<file path="src/rtl/i2c_pkg.sv">
// Shared definitions for the parametrised I2C master: FSM encoding, quarter-phase
// names and bus idle levels.
package i2c_pkg;

  localparam int STATE_W = 4;

  typedef enum logic [STATE_W-1:0] {
    ST_IDLE     = 4'd0,
    ST_START    = 4'd1,
    ST_ADDR     = 4'd2,
    ST_ADDR_ACK = 4'd3,
    ST_WR_BYTE  = 4'd4,
    ST_WR_ACK   = 4'd5,
    ST_RD_BYTE  = 4'd6,
    ST_RD_ACK   = 4'd7,
    ST_STOP     = 4'd8
  } i2c_state_e;

  localparam logic [1:0] Q0 = 2'd0;
  localparam logic [1:0] Q1 = 2'd1;
  localparam logic [1:0] Q2 = 2'd2;
  localparam logic [1:0] Q3 = 2'd3;

  localparam logic SCL_IDLE = 1'b1;
  localparam logic SDA_IDLE = 1'b1;

  // SCL is low in the first half of a data/ACK/STOP slot and high in the second.
  function automatic logic scl_level(input logic [1:0] quarter);
    return quarter[1];
  endfunction

endpackage

</file>
<file path="src/rtl/i2c_phase_gen.sv">
// Bit-slot timebase: QTR-cycle prescaler feeding a 2-bit quarter counter.
// Held at the start of Q0 whenever run_i is low so every transaction starts aligned.
module i2c_phase_gen
  import i2c_pkg::*;
#(
  parameter int QTR = 1
) (
  input  logic       clk,
  input  logic       rst,
  input  logic       run_i,
  output logic       tick_o,
  output logic [1:0] quarter_o,
  output logic       slot_end_o
);

  localparam int CW = (QTR > 1) ? $clog2(QTR) : 1;
  localparam logic [CW-1:0] CNT_LAST = CW'(QTR - 1);

  logic [CW-1:0] cnt_q, cnt_d;
  logic [1:0]    qtr_q, qtr_d;

  always_comb begin
    tick_o     = run_i && (cnt_q == CNT_LAST);
    slot_end_o = tick_o && (qtr_q == Q3);
    quarter_o  = qtr_q;
    cnt_d      = cnt_q;
    qtr_d      = qtr_q;
    if (!run_i) begin
      cnt_d = '0;
      qtr_d = Q0;
    end else if (tick_o) begin
      cnt_d = '0;
      qtr_d = qtr_q + 2'd1;
    end else begin
      cnt_d = cnt_q + CW'(1);
    end
  end

  always_ff @(posedge clk or negedge rst) begin
    if (!rst) begin
      cnt_q <= '0;
      qtr_q <= Q0;
    end else begin
      cnt_q <= cnt_d;
      qtr_q <= qtr_d;
    end
  end

endmodule

</file>
<file path="src/rtl/i2c_master_param.sv">
// I2C master: START, 7-bit address + R/W, N_BYTES data bytes (write or read), STOP.
// NACK from the slave aborts straight to STOP and latches ACK_ERR.
module i2c_master_param
  import i2c_pkg::*;
#(
  parameter int N_BYTES = 2,
  parameter int QTR     = 1
) (
  input  logic                   clk,
  input  logic                   rst,
  input  logic                   RNW,
  input  logic [6:0]             I2C_ADDR,
  input  logic [8*N_BYTES-1:0]   WR_DATA,
  input  logic                   START_STB,
  input  logic                   SDA_IN,
  output logic                   SCL,
  output logic                   SDA_OUT,
  output logic                   SDA_OE,
  output logic [8*N_BYTES-1:0]   RD_DATA,
  output logic                   BUSY,
  output logic                   DONE,
  output logic                   ACK_ERR,
  output logic [STATE_W-1:0]     dbg_state_o
);

  localparam int W  = 8 * N_BYTES;
  localparam int BW = (N_BYTES > 1) ? $clog2(N_BYTES) : 1;
  localparam logic [BW-1:0] LAST_BYTE = BW'(N_BYTES - 1);

  i2c_state_e    state_q, state_d;
  logic [2:0]    bit_q, bit_d;
  logic [BW-1:0] byte_q, byte_d;
  logic [7:0]    tx_q, tx_d;
  logic [W-1:0]  payload_q, payload_d;
  logic [W-1:0]  rx_q, rx_d;
  logic [W-1:0]  rd_q, rd_d;
  logic          rnw_q, rnw_d;
  logic          ack_q, ack_d;
  logic          ack_err_q, ack_err_d;
  logic          done_q, done_d;

  logic       tick;
  logic [1:0] quarter;
  logic       slot_end;
  logic       sample;

  assign BUSY        = (state_q != ST_IDLE);
  assign DONE        = done_q;
  assign ACK_ERR     = ack_err_q;
  assign RD_DATA     = rd_q;
  assign dbg_state_o = state_q;
  assign sample      = tick && (quarter == Q2);

  i2c_phase_gen #(.QTR(QTR)) u_phase (
    .clk        (clk),
    .rst        (rst),
    .run_i      (BUSY),
    .tick_o     (tick),
    .quarter_o  (quarter),
    .slot_end_o (slot_end)
  );

  always_comb begin
    state_d   = state_q;
    bit_d     = bit_q;
    byte_d    = byte_q;
    tx_d      = tx_q;
    payload_d = payload_q;
    rx_d      = rx_q;
    rd_d      = rd_q;
    rnw_d     = rnw_q;
    ack_d     = ack_q;
    ack_err_d = ack_err_q;
    done_d    = 1'b0;
    unique case (state_q)
      ST_IDLE: begin
        if (START_STB) begin
          state_d   = ST_START;
          rnw_d     = RNW;
          tx_d      = {I2C_ADDR, RNW};
          payload_d = WR_DATA;
          rx_d      = '0;
          ack_err_d = 1'b0;
          bit_d     = 3'd0;
          byte_d    = '0;
        end
      end
      ST_START: begin
        if (slot_end) state_d = ST_ADDR;
      end
      ST_ADDR, ST_WR_BYTE: begin
        if (slot_end) begin
          tx_d  = {tx_q[6:0], 1'b0};
          bit_d = bit_q + 3'd1;
          if (bit_q == 3'd7) state_d = (state_q == ST_ADDR) ? ST_ADDR_ACK : ST_WR_ACK;
        end
      end
      ST_ADDR_ACK, ST_WR_ACK: begin
        if (sample) ack_d = SDA_IN;
        if (slot_end) begin
          if (ack_q) begin
            ack_err_d = 1'b1;
            state_d   = ST_STOP;
          end else if (state_q == ST_ADDR_ACK && rnw_q) begin
            state_d = ST_RD_BYTE;
          end else if (state_q == ST_WR_ACK && byte_q == LAST_BYTE) begin
            state_d = ST_STOP;
          end else begin
            // Next payload byte: MSB-first, so the top byte of the captured word goes next.
            if (state_q == ST_WR_ACK) byte_d = byte_q + BW'(1);
            tx_d      = payload_q[W-1 -: 8];
            payload_d = payload_q << 8;
            state_d   = ST_WR_BYTE;
          end
        end
      end
      ST_RD_BYTE: begin
        if (sample) rx_d = {rx_q[W-2:0], SDA_IN};
        if (slot_end) begin
          bit_d = bit_q + 3'd1;
          if (bit_q == 3'd7) state_d = ST_RD_ACK;
        end
      end
      ST_RD_ACK: begin
        if (slot_end) begin
          if (byte_q == LAST_BYTE) begin
            state_d = ST_STOP;
          end else begin
            byte_d  = byte_q + BW'(1);
            state_d = ST_RD_BYTE;
          end
        end
      end
      ST_STOP: begin
        if (slot_end) begin
          state_d = ST_IDLE;
          done_d  = 1'b1;
          if (rnw_q && !ack_err_q) rd_d = rx_q;
        end
      end
      default: state_d = ST_IDLE;
    endcase
  end

  always_comb begin
    SCL     = SCL_IDLE;
    SDA_OUT = SDA_IDLE;
    SDA_OE  = 1'b0;
    unique case (state_q)
      ST_IDLE: ;
      ST_START: begin
        SDA_OE  = 1'b1;
        SDA_OUT = ~quarter[1];
      end
      ST_ADDR, ST_WR_BYTE: begin
        SCL     = scl_level(quarter);
        SDA_OE  = 1'b1;
        SDA_OUT = tx_q[7];
      end
      ST_ADDR_ACK, ST_WR_ACK, ST_RD_BYTE: begin
        SCL = scl_level(quarter);
      end
      ST_RD_ACK: begin
        SCL     = scl_level(quarter);
        SDA_OE  = 1'b1;
        SDA_OUT = (byte_q == LAST_BYTE);
      end
      ST_STOP: begin
        SCL     = scl_level(quarter);
        SDA_OE  = 1'b1;
        SDA_OUT = (quarter == Q3);
      end
      default: ;
    endcase
  end

  always_ff @(posedge clk or negedge rst) begin
    if (!rst) begin
      state_q   <= ST_IDLE;
      bit_q     <= 3'd0;
      byte_q    <= '0;
      tx_q      <= '0;
      payload_q <= '0;
      rx_q      <= '0;
      rd_q      <= '0;
      rnw_q     <= 1'b0;
      ack_q     <= 1'b0;
      ack_err_q <= 1'b0;
      done_q    <= 1'b0;
    end else begin
      state_q   <= state_d;
      bit_q     <= bit_d;
      byte_q    <= byte_d;
      tx_q      <= tx_d;
      payload_q <= payload_d;
      rx_q      <= rx_d;
      rd_q      <= rd_d;
      rnw_q     <= rnw_d;
      ack_q     <= ack_d;
      ack_err_q <= ack_err_d;
      done_q    <= done_d;
    end
  end

endmodule

</file>
<file path="config.mk">
export PLATFORM = asap7
export DESIGN_NAME = i2c_master_param
export DESIGN_NICKNAME = d
export VERILOG_FILES = /design/src/rtl/i2c_pkg.sv /design/src/rtl/i2c_phase_gen.sv /design/src/rtl/i2c_master_param.sv
export SDC_FILE = /design/constraint.sdc
export NUM_CORES = 1
export LEC_CHECK = 0
export BUFFER_PORTS_ARGS = -buffer_cell BUFx2_ASAP7_75t_R
export CAP_MARGIN = 10
export CORE_ASPECT_RATIO = 1.75
export CORE_MARGIN = 2
export CORE_UTILIZATION = 29
export CORNER = BC
export CTS_BUF_LIST = BUFx4_ASAP7_75t_R BUFx8_ASAP7_75t_R
export DETAILED_ROUTE_END_ITERATION = 12
export PLACE_DENSITY = 0.47
export REMOVE_ABC_BUFFERS = 1
export SYNTH_ARGS = -nofsm -noshare
export SYNTH_HDL_FRONTEND = slang
export SYNTH_SLANG_ARGS = --single-unit
</file>
<file path="constraint.sdc">
# times in ps, capacitances in fF
create_clock -name clk -period 540 [get_ports clk]
set_input_delay 27 -clock clk [delete_from_list [all_inputs] [get_ports clk]]
set_output_delay 27 -clock clk [all_outputs]
set_load 1 [all_outputs]
</file>
==> key figures <==
Status
  • Outcome: completed

Place
  • Placed Instance Area: 61.6 sq um
  • Pre-CTS WS: 262 ps
  • DP Wirelength: 804 microns
  • Post-Place Cells: 600
  • Gpl congestion: 0.508
  • IO Port Bufs: 53

Setup path
  • CP delay by family, top: flip-flops
  • CP Launch Type: flop
  • WP depth: 6
  • Reg2Reg Capture Point: RD_DATA[8]$_DFFE_PN0P_
  • CP max stage delay: 77 ps
  • Critical path, cell by cell: XOR2x2 -> NAND2x1 -> INVx1 -> AO221x1 -> NAND2x1 -> BUFx2
  • Setup CP Type: reg2out
  • Worst path bufs/invs: 2
  • Crit-path max FO: 12
  • Most frequent CP cell: NAND2x1
  • Crit. End Element: output pin
  • Data required, critical path: 513 ps
  • Critical path arrival: 257 ps
  • Reg2reg path depth: 5
  • RR Startpoint: dbg_state_o[2]$_DFFE_PN0P_
  • R2r setup slk: 257 ps
  • Slowest cell on the critical path: DFFASRHQNx1

Die
  • Full die area: 310 sq um
  • I/O pin count: 54
  • Core ar.: 177 sq um
  • # rows: 65
  • Initial core utilization: 0.297
  • Die Wd: 14.2 microns
  • Die Y: 21.8 microns

Power and ir drop
  • Sw power: 371 uW
  • Cell Int Power: 549 uW
  • Switching share of power: 0.403
  • Max IR drop VDD: 2.48 mV
  • Sequential Power Share: 0.368
  • Clock Power Share: 0.144
  • P per Cell Area: 14400 mW/mm^2
  • Pwr Total: 920 uW
  • P_leak: 28.7 nW
  • Combinational fraction of design power: 0.487

Logic synthesis
  • Yosys top cell area share: 0.504
  • Fraction of registers with async set/reset: 1.00
  • YS warnings: 1
  • #FFs+latches synth: 70
  • Yosys cell types: 36
  • Largest area contributor in the synthesized netlist: DFFASRHQNx1
  • Top_reg_cell synth: DFFASRHQNx1
  • Seq/Total Area, Yosys: 0.504
  • Post-Syn Area: 52.6 sq um
  • Syn_area_per_cell: 0.143 sq um
  • Top cells by area, synth: DFFASRHQNx1 50%, OA21x2 6.0%, INVx1 5.4%
  • Syn Inst Count: 367

GRT
  • Global route overflow: 0
  • Number of global-route vias before repair: 3410
  • Total GRT Usage: 0.0449
  • First-pass GRT wire length: 1790 microns
  • Largest net degree at the start of global routing: 71

STA
  • Max Slew Vio Count: 0
  • Fin crit period: 284 ps
  • Rel. slew slack: 0.225
  • Tcrit/Tclk final: 0.526
  • Final setup margin: 256 ps
  • Hold Slack: 1.93 ps
  • Slew @ Worst Pin: 248 ps
  • RSZ-0062 raised after global routing: no
  • Final hold vios: 0
  • Max Fclk: 3520 MHz
  • Total negative slack: 0 ps
  • Final setup fails: 0
  • Worst Skew: 3.32 ps

Final layout
  • Nets: 521
  • # diodes: 0
  • Final instance area: 64.1 sq um
  • Layout cell share with drive strength beyond 1: 0.311
  • Filler cell count in the final layout: 903
  • Area Overhead vs Synth: 21.7%
  • Final Util: 0.362
  • Commonest cells after routing, fill and taps aside: 70 x DFFASRHQNx1, 70 x TIEHIx1, 65 x INVx1, 65 x BUFx2, 32 x AO21x1
  • Final Instance Count excl. Fillers: 628

Hold path
  • Worst hold start: RNW
  • HP Class: in2reg
  • Hold Path Depth: 3
  • Worst Hold End: rnw_q$_DFFE_PN0P_

Clock network
  • Cts bufs inserted: 9
  • H-Tree Depth: 3
  • Skew-Pair Late Insertion Delay: 47 ps
  • Max clock buf depth: 2
  • CTS clock-pin slew for the worst setup and hold paths: 18 ps
  • Root buffer cell: BUFx4
  • TritonCTS clock tree: built
  • Clock sinks: 70

Drt
  • First-pass iteration count of the detailed router: 4
  • DR iter-0 viols: 89
  • Vias: 3691
  • Vias/cell: 5.88
  • DRC: 0
  • Drt total wl: 1120 microns
  • Antenna Nets Post-Route: 0
  • Post-DR wirelength/cell: 1.78 microns

Flow run
  • MaxCap Viol Count: 0
==> Yosys cell counts (all sizes together), types with 2 or more instances <==
cell / n
OAI21: 8
OR3: 8
NAND2: 29
OR4: 2
OA21: 31
AO32: 10
XNOR2: 2
AND4: 2
DFFASRHQN: 70
INV: 66
NOR2: 14
BUF: 19
AO21: 33
AND2: 11
OA22: 7
AND3: 20
AOI21: 8
AO22: 2
OA211: 13
OR2: 3
AO221: 4
==> per-layer routing <==
layer | wire length, microns | up-vias | GRT usage
M7 | 0 | - | 0
M6 | 0 | 0 | 0
M5 | 36 | 0 | 0.0144
M4 | 94 | 32 | 0.0194
M3 | 583 | 173 | 0.0934
M2 | 406 | 2080 | 0.0911
M1 | - | 1406 | -
==> state kept, by name, summed over array words and instances (netlist names) <==
signal             cells
ack_q                  1
rnw_q                  1
DONE                   1
u_phase.quarter_o      2
rx_q                  16
bit_q                  3
tx_q                   8
RD_DATA               16
dbg_state_o            4
byte_q                 1
ACK_ERR                1
payload_q             16
==> what timing repair did <==
| item | 4_1_cts | 5_1_grt |
|---|---|---|
| setup endpoints to repair | 0 | 0 |
| hold endpoints to repair | 8 | 4 |
| hold buffers | 8 | 4 |
| resized for setup | 0 | 0 |
| setup buffers | 0 | 0 |
==> area by class of cell <==
type / count / area (sq um) / share of cell area
tie: 70 / 3.06 / 0.0478
inverter: 66 / 2.90 / 0.0453
sequential: 70 / 26.5 / 0.414
timing repair buffer: 65 / 4.74 / 0.0739
tap: 130 / 3.79 / 0.0592
multi-input combinational: 211 / 21.4 / 0.335
clock buffer: 11 / 1.20 / 0.0187
clock inverter: 5 / 0.408 / 0.00637
==> worst max-delay path by stage <==
stage	startpoint	to	slack (ps)
after floorplan	dbg_state_o[2]$_DFFE_PN0P_	RD_DATA[0]$_DFFE_PN0P_	287
after global placement	dbg_state_o[2]$_DFFE_PN0P_	RD_DATA[3]$_DFFE_PN0P_	266
after detailed placement	dbg_state_o[2]$_DFFE_PN0P_	RD_DATA[5]$_DFFE_PN0P_	262
after CTS	dbg_state_o[1]$_DFFE_PN0P_	SDA_OUT	255
after global routing	dbg_state_o[2]$_DFFE_PN0P_	RD_DATA[5]$_DFFE_PN0P_	245
final	dbg_state_o[1]$_DFFE_PN0P_	SDA_OUT	256
==> power by group through the flow <==
stage	Sequential, mW	Clock (mW)	Combinational (mW)
finish	0.339	0.133	0.448
global route	0.345	0.142	0.474
CTS	0.340	0.136	0.452
detailed placement	0.344	0	0.449
global placement	0.344	0	0.448
floorplan	0.333	0	0.360
==> logic make-up after synthesis <==
family,after synthesis,share of synthesized area
simple gates,90,0.154
other cells,1,0.000831
compound gates,118,0.244
buf+inv,85,0.0878
xor+xnor,3,0.00942
flops,70,0.504
==> worst register-to-register path, delay by kind of cell (launching register included) <==
family | cells | stage delay [ps]
and+or+nand+nor | 4 | 170
DFF | 1 | 80
AOI/OAI and AO/OA | 1 | 19
No activity file was read; power rests on OpenSTA's default activity.
